**src/rtl/btn_event_decoder.sv**
```systemverilog
// btn_event_decoder
// Turns the debounced button level into single-cycle event strobes:
// short press, long press, auto-repeat while held and, when the
// BTN_DCLICK_EN macro is defined, double-click. Without BTN_DCLICK_EN the
// GAP/PRESS2 states are not built, o_double is tied low and o_short fires
// on the release edge. All event outputs and o_busy are registered.
module btn_event_decoder #(
  parameter int LONG_CNT   = 50_000_000,
  parameter int REPEAT_CNT = 10_000_000,
  parameter int DCLICK_CNT = 25_000_000
) (
  input  logic clk,
  input  logic reset,
  input  logic i_btn,
  output logic o_short,
  output logic o_long,
  output logic o_repeat,
  output logic o_double,
  output logic o_busy
);

  // One shared counter, sized for the largest interval it has to reach.
  localparam int MAX_LR  = (LONG_CNT > REPEAT_CNT) ? LONG_CNT : REPEAT_CNT;
  localparam int MAX_CNT = (MAX_LR > DCLICK_CNT) ? MAX_LR : DCLICK_CNT;
  localparam int CW      = (MAX_CNT > 2) ? $clog2(MAX_CNT) : 1;

  localparam logic [CW-1:0] CNT_ZERO    = {CW{1'b0}};
  localparam logic [CW-1:0] CNT_ONE     = CW'(1);
  localparam logic [CW-1:0] LONG_LAST   = CW'(LONG_CNT - 1);
  localparam logic [CW-1:0] REPEAT_LAST = CW'(REPEAT_CNT - 1);
`ifdef BTN_DCLICK_EN
  // The release edge itself is the first edge of the gap window, so the
  // gap expires when the counter (which starts on the next edge) reaches
  // DCLICK_CNT-2: o_short lands DCLICK_CNT-1 edges after the release edge.
  localparam logic [CW-1:0] GAP_LAST    = CW'(DCLICK_CNT - 2);
`endif

  typedef enum logic [2:0] {
    IDLE   = 3'd0,
    PRESS  = 3'd1,
    HOLD   = 3'd2
`ifdef BTN_DCLICK_EN
    ,
    GAP    = 3'd3,
    PRESS2 = 3'd4
`endif
  } state_e;

  state_e        state_r;
  logic [CW-1:0] cnt_r;
  logic          short_r;
  logic          long_r;
  logic          repeat_r;
  logic          busy_r;
`ifdef BTN_DCLICK_EN
  logic          double_r;
`endif

  // Gesture FSM: state, shared counter and all registered event strobes.
  always_ff @(posedge clk or posedge reset) begin
    if (reset) begin
      state_r  <= IDLE;
      cnt_r    <= CNT_ZERO;
      short_r  <= 1'b0;
      long_r   <= 1'b0;
      repeat_r <= 1'b0;
      busy_r   <= 1'b0;
`ifdef BTN_DCLICK_EN
      double_r <= 1'b0;
`endif
    end else begin
      // Strobes default low; busy stays high unless a branch returns to IDLE.
      short_r  <= 1'b0;
      long_r   <= 1'b0;
      repeat_r <= 1'b0;
      busy_r   <= 1'b1;
`ifdef BTN_DCLICK_EN
      double_r <= 1'b0;
`endif
      case (state_r)
        IDLE: begin
          cnt_r <= CNT_ZERO;
          if (i_btn) begin
            state_r <= PRESS;
          end else begin
            busy_r <= 1'b0;
          end
        end

        PRESS: begin
          if (!i_btn) begin
            cnt_r <= CNT_ZERO;
`ifdef BTN_DCLICK_EN
            // Defer the verdict: a quick re-press may still make this a double.
            state_r <= GAP;
`else
            short_r <= 1'b1;
            state_r <= IDLE;
            busy_r  <= 1'b0;
`endif
          end else if (cnt_r == LONG_LAST) begin
            long_r  <= 1'b1;
            cnt_r   <= CNT_ZERO;
            state_r <= HOLD;
          end else begin
            cnt_r <= cnt_r + CNT_ONE;
          end
        end

        HOLD: begin
          // Release wins over a repeat falling on the same edge.
          if (!i_btn) begin
            cnt_r   <= CNT_ZERO;
            state_r <= IDLE;
            busy_r  <= 1'b0;
          end else if (cnt_r == REPEAT_LAST) begin
            repeat_r <= 1'b1;
            cnt_r    <= CNT_ZERO;
          end else begin
            cnt_r <= cnt_r + CNT_ONE;
          end
        end

`ifdef BTN_DCLICK_EN
        GAP: begin
          if (i_btn) begin
            cnt_r   <= CNT_ZERO;
            state_r <= PRESS2;
          end else if (cnt_r == GAP_LAST) begin
            short_r <= 1'b1;
            cnt_r   <= CNT_ZERO;
            state_r <= IDLE;
            busy_r  <= 1'b0;
          end else begin
            cnt_r <= cnt_r + CNT_ONE;
          end
        end

        PRESS2: begin
          // Second press is not timed; only its release matters.
          cnt_r <= CNT_ZERO;
          if (!i_btn) begin
            double_r <= 1'b1;
            state_r  <= IDLE;
            busy_r   <= 1'b0;
          end else begin
            state_r <= PRESS2;
          end
        end
`endif

        default: begin
          cnt_r   <= CNT_ZERO;
          state_r <= IDLE;
          busy_r  <= 1'b0;
        end
      endcase
    end
  end

  assign o_short  = short_r;
  assign o_long   = long_r;
  assign o_repeat = repeat_r;
  assign o_busy   = busy_r;
`ifdef BTN_DCLICK_EN
  assign o_double = double_r;
`else
  assign o_double = 1'b0;
`endif

endmodule

```
**config.mk**
```make
export PLATFORM = ihp-sg13g2
export DESIGN_NAME = btn_event_decoder
export DESIGN_NICKNAME = d
export VERILOG_FILES = /design/src/rtl/btn_event_decoder.sv
export SDC_FILE = /design/constraint.sdc
export NUM_CORES = 1
export LEC_CHECK = 0
export BUFFER_PORTS_ARGS = -buffer_cell sg13g2_buf_2
export CAP_MARGIN = 20
export CORE_MARGIN = 25
export CORE_UTILIZATION = 51
export DETAILED_ROUTE_END_ITERATION = 7
export PLACE_DENSITY = 0.69
export SLEW_MARGIN = 25
export SYNTH_ARGS = -nofsm -noshare
export SYNTH_HDL_FRONTEND = slang
export SYNTH_SLANG_ARGS = --single-unit
```
**constraint.sdc**
```tcl
create_clock -name clk -period 1.65 [get_ports clk]
set_clock_uncertainty 0.2 [all_clocks]
set_input_delay 0.165 -clock clk [delete_from_list [all_inputs] [get_ports clk]]
set_output_delay 0.165 -clock clk [all_outputs]
set_load 0.005 [all_outputs]
```
Word-level counts from Yosys, hierarchy flattened
Cells that the tools add are included.
Word-level totals
  bits in registers: 33
  bits in latches: 0
  memory bits (read-only): 0
  RAM bits: 0
  bits of input ports: 3
  output and inout port bits: 5
  memories: 0
  word-level logic and storage cells: 37
Operators by class
  multiply operators: 0
  equality and inequality tests: 7
  bitwise logic cells: 0
  magnitude comparators: 0
  divide/modulo/power cells: 0
  shift operators: 0
  add/sub/neg operators: 1
  multiplexer cells: 20
  reductions and logical operators: 3
Operators with widths (count)
  2-to-1 mux 26 bit: 4
  case mux 26 bit (2 select lines): 1
  adder 26 x 1 -> 26 bit, second input constant: 1
  == test 26 x 24 -> 1 bit, second input constant: 1
  == test 26 bit, second input constant: 1
  2-to-1 mux 3 bit: 4
  2-to-1 mux 1 bit: 10
  case mux 3 bit (3 select lines): 1
  != test 2 bit, second input constant: 2
  == test 3 x 1 -> 1 bit, second input constant: 1
  == test 3 x 2 -> 1 bit, second input constant: 1
  zero test 3 bit: 1
  != test 3 bit, second input constant: 1
  AND reduction 3 bit: 1
  OR reduction 3 bit: 1

Logic depth before layout (Yosys ltp)
Gate-level depths: netlist of the first run.
  word-level depth: 4
  depth in mapped cells: 6
  mapped depth without buffers: 5

Worst setup path after synthesis of the first run
Ideal clock, no wire load.
  kind: reg-to-reg
  start: register cnt_r[1]
  end: register cnt_r[12]
  cell stages (with the launch flop): 6
  path buffers: 0
  setup time: 132 ps
  path slack: 286 ps
  arrival time: 1033 ps
  cell sequence: dfrbpq_1 -> and4_2 -> and4_2 -> nand2_1 -> a221oi_1 -> nor2_1
Between the ends
  cells in the longest elaborated chain, start to end: 4
Ends and longest elaborated chain
  start: declaration: RTL line 50  | logic [CW-1:0] cnt_r;
  start signal: assignment: RTL line 106  | cnt_r <= cnt_r + CNT_ONE;
  start signal: assignment: RTL line 120  | cnt_r <= cnt_r + CNT_ONE;
  adder 26 x 1 -> 26 bit (tied with other cells): RTL line 106, 120
  2-to-1 mux 26 bit (on tied branches): RTL line 116, 101
  2-to-1 mux 26 bit (on tied branches): RTL line 112, 91
  case mux 26 bit (2 select lines) (*): RTL line 80  | case (state_r)
Every way passes the cells marked *; elsewhere a longest branch is shown, timed or not.
A chain may end at the register's enable or synchronous reset.

Worst setup path in the final report of the first run
  start: register cnt_r[13]
  end: register cnt_r[21]
Same word-level chain as after synthesis.

==> flow_summary.toml, run 1 <==
[outcome]
status = "completed"

[clock_network]
cts_tree = "built"
clkTransAtPathRegs_ns = 0.04
cts_made_buffers = 9
cts.sinks = 32
htreeDepth = 3
cts.repair.resized = 0
clk_latency_ns = 0.21
clockRootBuffer = "buf_4"
clockBufferDepth = 2

[critical_path]
worstPathMaxFanout = 6
start_kind = "register"
critPathRequiredTime_ns = 1.54
cp-end-kind = "register"
worstSetupPathType = "reg2reg"
cp.arrival_ns = 1.40

[layout]
fin_util = 0.599
drive_gt1_frac = 0.104
area_growth_pct = 9.90
fin_nets = 206
n_antenna_cell = 0
instances_no_fill = 201

[floorplanning]
fp.dieH_um = 126
nWellTaps = 0
ios = 8
initial_core_util = 0.545
core-area_mm2 = 0.00541
rows = 19
fp.dieW_um = 126
dieArea_mm2 = 0.0159

[detailed_routing]
dr_wl_metal3_mm = 1.85
postRouteAntennaNets = 0
vias = 1263
metal2_length_mm = 2.45
vias_per_cell = 6.28
wire_per_inst_um = 22.2
first_pass_iters = 4
drt_iter0_drc = 121
route.detailed.drc = 0
metal4_length_um = 129
routed_wl_mm = 4.46

[power_and_ir_drop]
p_per_area_mw_per_mm2 = 447
ir_worst_vdd_uv = 1970
p_int_mw = 1.26
p_sw_frac = 0.129
clockPowerShare = 0.248
leakage_nw = 148
p_seq_frac = 0.729
combPwrFrac = 0.024
power_switching_mw = 0.187

[timing]
drv_slew = 0
drv_fanout = 0
fin_crit_sh = 0.918
max_slew_margin = 0.873
fmax_ghz = 0.660
setup_violations = 0
hold_viol_final = 0
tightest_slew_ns = 0.317
setup_tns_ns = 0
rsz0062_at_grt = "no"
fin_crit_ns = 1.51

[synthesis]
syn_avg_cell_area_um2 = 17.1
ys_top_cells_by_area = "dfrbpq_1 (53%), nor2_1 (7.6%), xnor2_1 (6.9%), xor2_1 (5.4%), nand4_1 (3.7%)"
yosysMostFrequentCell = "dfrbpq_1"
synth_fp_nets = 176
yosysTopAreaCell = "dfrbpq_1"
synth_cell_types = 23
synth_commonest_cells = "dfrbpq_1 (32), nor2_1 (31), xnor2_1 (14), inv_1 (13), xor2_1 (11)"
synth_top_area_share = 0.531
yosysWarnings = 1
synthFlopType = "dfrbpq_1"
synth-seq-cells = 32
synth_seq_area_share = 0.531
syn_area_mm2 = 0.00295
synth_cells = 173

[global_route]
grt_overflow_total = 0
antenna_found_initial = 0
grt_max_degree = 9
grt_pass1_wl_mm = 7.52
grt_pass1_vias = 1291
gr-usage-all-layers = 0.0435

[placement]
place.gp.congestion = 0.476
io_buffers = 6
dpl.cell_count = 190
dp_hpwl_mm = 3.51

[hold_path]
hp-class = "in2async"

[flow_run]
maxCapViolCount = 0
## worst paths after layout
path,to,cells after the start,slack (ns),start
worst max register to register,cnt_r[21]$_DFF_PP0_,6,0.14,cnt_r[13]$_DFF_PP0_
worst max-delay path,cnt_r[21]$_DFF_PP0_,6,0.14,cnt_r[13]$_DFF_PP0_
min in group clk,state_r[0]$_DFFE_PP0P_,1,0.12,state_r[1]$_DFFE_PP0P_
max in group asynchronous,cnt_r[16]$_DFF_PP0_,3,0.89,reset
worst min register to register,state_r[0]$_DFFE_PP0P_,1,0.12,state_r[1]$_DFFE_PP0P_
worst min-delay path,cnt_r[6]$_DFF_PP0_,2,0.06,reset
## power by group through the flow
stage	Combinational (mW)	Clock [mW]	Sequential (mW)
after CTS	0.0346	0.369	1.06
final	0.0345	0.359	1.06
after global placement	0.0322	0	1.07
after global routing	0.0395	0.413	1.05
after floorplan	0.0195	0	1.07
after detailed placement	0.0331	0	1.07
## critical path, cell delays in order, from the launching register on
cell and delay, ns:
dfrbpq_1 0.23, nand4_1 0.24, nor4_2 0.22, buf_2 0.16, nand4_1 0.15, xnor2_1 0.13
nor2_1 0.06
## cell type report
| cell class | instances | area (um2) |
|---|---|---|
| repair buffers | 22 | 183 |
| inverters | 13 | 70.8 |
| tie cells | 1 | 7.26 |
| clock buffers | 9 | 131 |
| fillers | 280 | 2170 |
| multi-input cells | 124 | 1280 |
| flip-flops and latches | 32 | 1570 |
## metrics by stage
stage	setup WS [ns]	hold slack (ns)	total power [mW]	instance area [um2]
global route	0.0391	0.0489	1.51	3240
global placement	0.168	0.105	1.10	3090
floorplan	0.286	0.0209	1.09	2950
CTS	0.0968	0.0523	1.46	3230
detailed placement	0.112	0.110	1.10	3090
finish	0.136	0.0579	1.45	3240
## registers in the layout (all words and copies together), names as in the netlist
register  count
cnt_r        26
o_busy        1
o_long        1
o_repeat      1
o_short       1
state_r       2
## cells in the final DEF, fill, tap and decap left out, types with 2 or more instances in the layout
cell type	synthesis	final
nand4_1	10	10
buf_2	0	8
nor4_2	2	2
buf_4	0	9
xnor2_1	14	14
o21ai_1	2	2
dfrbpq_1	32	32
nor2_1	31	31
and4_2	2	2
nand2_1	10	10
and3_1	2	2
a21oi_1	3	3
xor2_1	11	11
nand2b_1	7	7
inv_1	13	13
nor3_1	8	8
and4_1	3	3
buf_1	3	13
nand3_1	9	9
nor2b_1	3	3
nor4_1	4	4
## cells by family (layout without fill, tap and decap cells)
| kind of cell | count (synthesis) | after routing | synth area share |
|---|---|---|---|
| and+or+nand+nor | 92 | 92 | 0.288 |
| DFF | 32 | 32 | 0.531 |
| xor gates and xnor gates | 25 | 25 | 0.123 |
| buffers and inverters | 16 | 44 | 0.0314 |
| AOI/OAI and AO/OA | 7 | 7 | 0.0240 |
| other | 1 | 1 | 0.00246 |
## metal layers
layer	part of all wire	track usage	vias up
Metal1	-	-	668
Metal2	0.55	0.116	559
Metal3	0.42	0.0642	32
Metal4	0.029	0	4
Metal5	0.0052	0	-
## timing repair
action,CTS,global route
hold buffers,1,0
setup buffers,0,1
endpoints found under the hold margin,3,0
endpoints found under the setup margin,0,6
(Power assumes the default switching activity.)
==> inputs of run 2 (changes only) <==
--- a/config.mk
+++ b/config.mk
@@ -10,7 +10,7 @@
 export CORE_MARGIN = 25
 export CORE_UTILIZATION = 51
 export DETAILED_ROUTE_END_ITERATION = 7
-export PLACE_DENSITY = 0.69
+export PLACE_DENSITY = 0.8
 export SLEW_MARGIN = 25
 export SYNTH_ARGS = -nofsm -noshare
 export SYNTH_HDL_FRONTEND = slang
==> flow_summary.toml, run 2 (synthesized netlist as in run 1, its figures left out) <==
[critical_path]
start_kind = "register"
worst_path_max_delay_cell = "nand4_1"
worstPathMaxFanout = 6
cp-end-kind = "register"
worstSetupPathType = "reg2reg"
path_cells = "nand4_1 > nor4_2 > nand3_1 > a22oi_1 > nor2_1"
regToRegEndpoint = "cnt_r[22]$_DFF_PP0_"
reg2reg_depth = 5
r2r-start = "cnt_r[13]$_DFF_PP0_"
cp.arrival_ns = 1.45
critPathMaxStageDelay_ns = 0.26
rrSetupSlack_ns = 0.09
critPathRequiredTime_ns = 1.54

[global_route]
grt_max_degree = 9
grt_pass1_wl_mm = 7.60
grt_pass1_vias = 1282
gr-usage-all-layers = 0.0436
antenna_found_initial = 0
grt_overflow_total = 0

[timing]
hold_viol_final = 0
max_slew_margin = 0.875
setup_tns_ns = 0
drv_slew = 0
fin_crit_sh = 0.947
drv_fanout = 0
setup_violations = 0
rsz0062_at_grt = "no"
whs_ns = 0.0844
fmax_ghz = 0.640
tightest_slew_ns = 0.312
fin_crit_ns = 1.56

[floorplanning]
rows = 19
fp.dieW_um = 126
core-area_mm2 = 0.00541
ios = 8
nWellTaps = 0
initial_core_util = 0.545
fp.dieH_um = 126
dieArea_mm2 = 0.0159

[placement]
dp_hpwl_mm = 3.44
dpl.cell_count = 189
place.gp.congestion = 0.492
io_buffers = 6

[layout]
largest_reg_flops = 26
instances_no_fill = 199
n_antenna_cell = 0
layout_common_cells = "dfrbpq_1 (32), nor2_1 (31), xnor2_1 (14)"
mostFrequentLayoutCell = "dfrbpq_1"
fin_util = 0.596
fin_nets = 204
area_growth_pct = 9.35
largestRegisters = "cnt_r (26), state_r (2)"
fillCellCount = 283
regMostFlops = "cnt_r"
drive_gt1_frac = 0.101

[outcome]
status = "completed"

[detailed_routing]
drt_iter0_drc = 99
route.detailed.drc = 0
vias = 1287
wire_per_inst_um = 22.6
postRouteAntennaNets = 0
metal2_length_mm = 2.33
first_pass_iters = 4
vias_per_cell = 6.47
routed_wl_mm = 4.50
metal4_length_um = 174
dr_wl_metal3_mm = 1.99

[clock_network]
cts.sinks = 32
clk_latency_ns = 0.22
cts_tree = "built"
clockRootBuffer = "buf_4"
clockBufferDepth = 2
clkTransAtPathRegs_ns = 0.04
cts_made_buffers = 9
postCtsSetupBuffers = 0
htreeDepth = 3

[power_and_ir_drop]
leakage_nw = 150
power.total_mw = 1.45
p_per_area_mw_per_mm2 = 449
ir_worst_vdd_uv = 3130

[hold_path]
hp-class = "in2async"

[flow_run]
maxCapViolCount = 0
## run 2: worst max-delay path by stage
stage | start | end | slack (ns) | cells past startpoint
final | cnt_r[13]$_DFF_PP0_ | cnt_r[22]$_DFF_PP0_ | 0.09 | 5
after global routing | cnt_r[13]$_DFF_PP0_ | cnt_r[22]$_DFF_PP0_ | 0.01 | 5
after CTS | cnt_r[13]$_DFF_PP0_ | cnt_r[22]$_DFF_PP0_ | 0.10 | 5
after detailed placement | cnt_r[13]$_DFF_PP0_ | cnt_r[22]$_DFF_PP0_ | 0.10 | 5
after global placement | cnt_r[13]$_DFF_PP0_ | cnt_r[23]$_DFF_PP0_ | 0.18 | 6
after floorplan | cnt_r[1]$_DFF_PP0_ | cnt_r[12]$_DFF_PP0_ | 0.29 | 5
## run 2: timing repair
item	CTS	global route
gates resized for setup	0	0
hold buffers	1	0
hold endpoints to repair	3	0
## run 2: metrics by stage
stage          setup slack (ns)  area, um2
6_report                 0.0876       3230
5_1_grt                  0.0112       3230
4_1_cts                   0.103       3230
3_5_place_dp              0.102       3080
3_3_place_gp              0.182       3080
2_1_floorplan             0.286       2950
## run 2: per-layer routing
metal   share of wire  global-route usage
Metal3           0.44              0.0690
Metal5              0                   0
Metal4          0.039                   0
Metal2           0.52               0.110
## run 2: critical path, delay by kind of cell, from the launching register on
family | cells | cell delay, ns
AOI/OAI and AO/OA | 1 | 0.25
DFF | 1 | 0.23
and+or+nand+nor | 4 | 0.75
## run 2: cell type report
| class | count | area, um2 | share of cell area |
|---|---|---|---|
| Timing Repair Buffer | 20 | 167 | 0.0517 |
| Tie cell | 1 | 7.26 | 0.00225 |
| Multi-Input combinational cell | 124 | 1280 | 0.398 |
| Sequential cell | 32 | 1570 | 0.486 |
| Clock buffer | 9 | 131 | 0.0405 |
| Inverter | 13 | 70.8 | 0.0219 |
## run 2: where the power goes
part           internal (mW)  total (mW)  switching [mW]
combinational         0.0106      0.0338          0.0231
clock                  0.199       0.359           0.161
sequential              1.05        1.06         0.00314
total                   1.26        1.45           0.187
==> inputs of run 3 (changes only) <==
--- a/config.mk
+++ b/config.mk
@@ -8,9 +8,9 @@
 export BUFFER_PORTS_ARGS = -buffer_cell sg13g2_buf_2
 export CAP_MARGIN = 20
 export CORE_MARGIN = 25
-export CORE_UTILIZATION = 51
+export CORE_UTILIZATION = 50
 export DETAILED_ROUTE_END_ITERATION = 7
-export PLACE_DENSITY = 0.8
+export PLACE_DENSITY = 0.78
 export SLEW_MARGIN = 25
 export SYNTH_ARGS = -nofsm -noshare
 export SYNTH_HDL_FRONTEND = slang
==> flow_summary.toml, run 3 (synthesized netlist as in run 1, its figures left out) <==
[global_route]
grtUsagemetal4 = 0.000583
gr-usage-all-layers = 0.0442
use_metal3 = 0.0680
top_usage_layer = "Metal2"
antenna_found_initial = 0
grt_use_metal2 = 0.113
grt_overflow_total = 0
grt_max_degree = 9
grt_pass1_vias = 1316
grt_pass1_wl_mm = 7.65

[critical_path]
worstSetupPathType = "reg2reg"
cp-end-kind = "register"
r2r-start = "cnt_r[1]$_DFF_PP0_"
startpoint = "cnt_r[1]$_DFF_PP0_"
critPathRequiredTime_ns = 1.55
cp.arrival_ns = 1.41
cp_common_cell = "and4_2"
critPathMaxStageDelay_ns = 0.25
start_kind = "register"
path_cells = "and4_2 > and4_2 > nand3_1 > a22oi_1 > nor2_1"
worstPathMaxFanout = 6
worst_path_max_delay_cell = "a22oi_1"

[layout]
drive_gt1_frac = 0.101
area_growth_pct = 9.35
layout_common_cells = "dfrbpq_1 (32), nor2_1 (31), xnor2_1 (14)"
mostFrequentLayoutCell = "dfrbpq_1"
fin_nets = 204
stdcell_area_mm2 = 0.00323
largest_reg_flops = 26
largestRegisters = "cnt_r (26), state_r (2)"
regMostFlops = "cnt_r"
n_antenna_cell = 0

[placement]
dp_hpwl_mm = 3.47
place_area_mm2 = 0.00308
place.gp.congestion = 0.495
io_buffers = 6

[timing]
drv_slew = 0
fmax_ghz = 0.660
rsz0062_at_grt = "no"
tightest_slew_ns = 0.326
max_slew_margin = 0.870
drv_fanout = 0
hold_viol_final = 0
setup_tns_ns = 0
fin_crit_sh = 0.918
setup_violations = 0
fin_crit_ns = 1.51

[detailed_routing]
vias = 1306
postRouteAntennaNets = 0
routed_wl_mm = 4.50
drt_iter0_drc = 121
wire_per_inst_um = 22.6
vias_per_cell = 6.56
route.detailed.drc = 0
first_pass_iters = 4

[clock_network]
clkTransAtPathRegs_ns = 0.04
cts.sinks = 32
clockRootBuffer = "buf_4"
clockBufferDepth = 2
clk_latency_ns = 0.22
htreeDepth = 3
cts_tree = "built"
cts_made_buffers = 9

[floorplanning]
initial_core_util = 0.538
ios = 8
dieArea_mm2 = 0.0161
nWellTaps = 0
fp.dieW_um = 127
rows = 19
fp.dieH_um = 127
core-area_mm2 = 0.00548

[power_and_ir_drop]
p_per_area_mw_per_mm2 = 451
leakage_nw = 153
ir_worst_vdd_uv = 3200

[flow_run]
maxCapViolCount = 0

[outcome]
status = "completed"

[hold_path]
hp-class = "in2async"
-- run 3: metrics by stage --
stage	hold slack, ns	setup slack, ns	utilization	cells	power (mW)
2_1_floorplan	0.0209	0.286	-	173	1.09
3_3_place_gp	0.104	0.185	0.562	189	1.10
4_1_cts	0.0784	0.140	0.589	199	1.47
3_5_place_dp	0.121	0.135	0.562	189	1.10
6_report	0.0779	0.135	0.589	199	1.46
5_1_grt	0.0822	0.0205	0.589	199	1.51
-- run 3: worst paths after layout --
path / slack [ns] / end / cells after the start
hold reg to reg: 0.13 / state_r[0]$_DFFE_PP0P_ / 1
setup / recovery: 0.14 / cnt_r[21]$_DFF_PP0_ / 5
min in group clk: 0.13 / state_r[0]$_DFFE_PP0P_ / 1
hold / removal: 0.08 / cnt_r[10]$_DFF_PP0_ / 2
setup reg to reg: 0.14 / cnt_r[21]$_DFF_PP0_ / 5
max in group asynchronous: 0.87 / cnt_r[21]$_DFF_PP0_ / 3
-- run 3: power by group --
part	internal [mW]	total [mW]	switching (mW)
clock	0.199	0.366	0.167
combinational	0.0106	0.0341	0.0235
sequential	1.05	1.06	0.00319
total	1.26	1.46	0.194
-- run 3: routing by layer --
metal   vias up  routed length, um  share of wire
Metal3       39               1910           0.42
Metal4        2                178          0.040
Metal1      664                  -              -
Metal2      601               2390           0.53
Metal5        -                 25         0.0056
-- run 3: worst max-delay path: cells and delay by family, from the launching register on --
family	cells	cell delay, ns
AO/OA/AOI/OAI	1	0.25
flip-flops	1	0.23
AND/OR/NAND/NOR	4	0.71
-- run 3: timing repair --
item / 4_1_cts / 5_1_grt
gates resized for setup: 0 / 0
hold buffers: 1 / 0
endpoints found under the hold margin: 4 / 0
setup buffers: 0 / 0
-- run 3: layout make-up --
class | count | area [um2]
clock buffers | 9 | 131
fillers | 295 | 2260
inverters | 13 | 70.8
multi-input cells | 124 | 1280
flip-flops and latches | 32 | 1570
tie cells | 1 | 7.26
repair buffers | 20 | 167
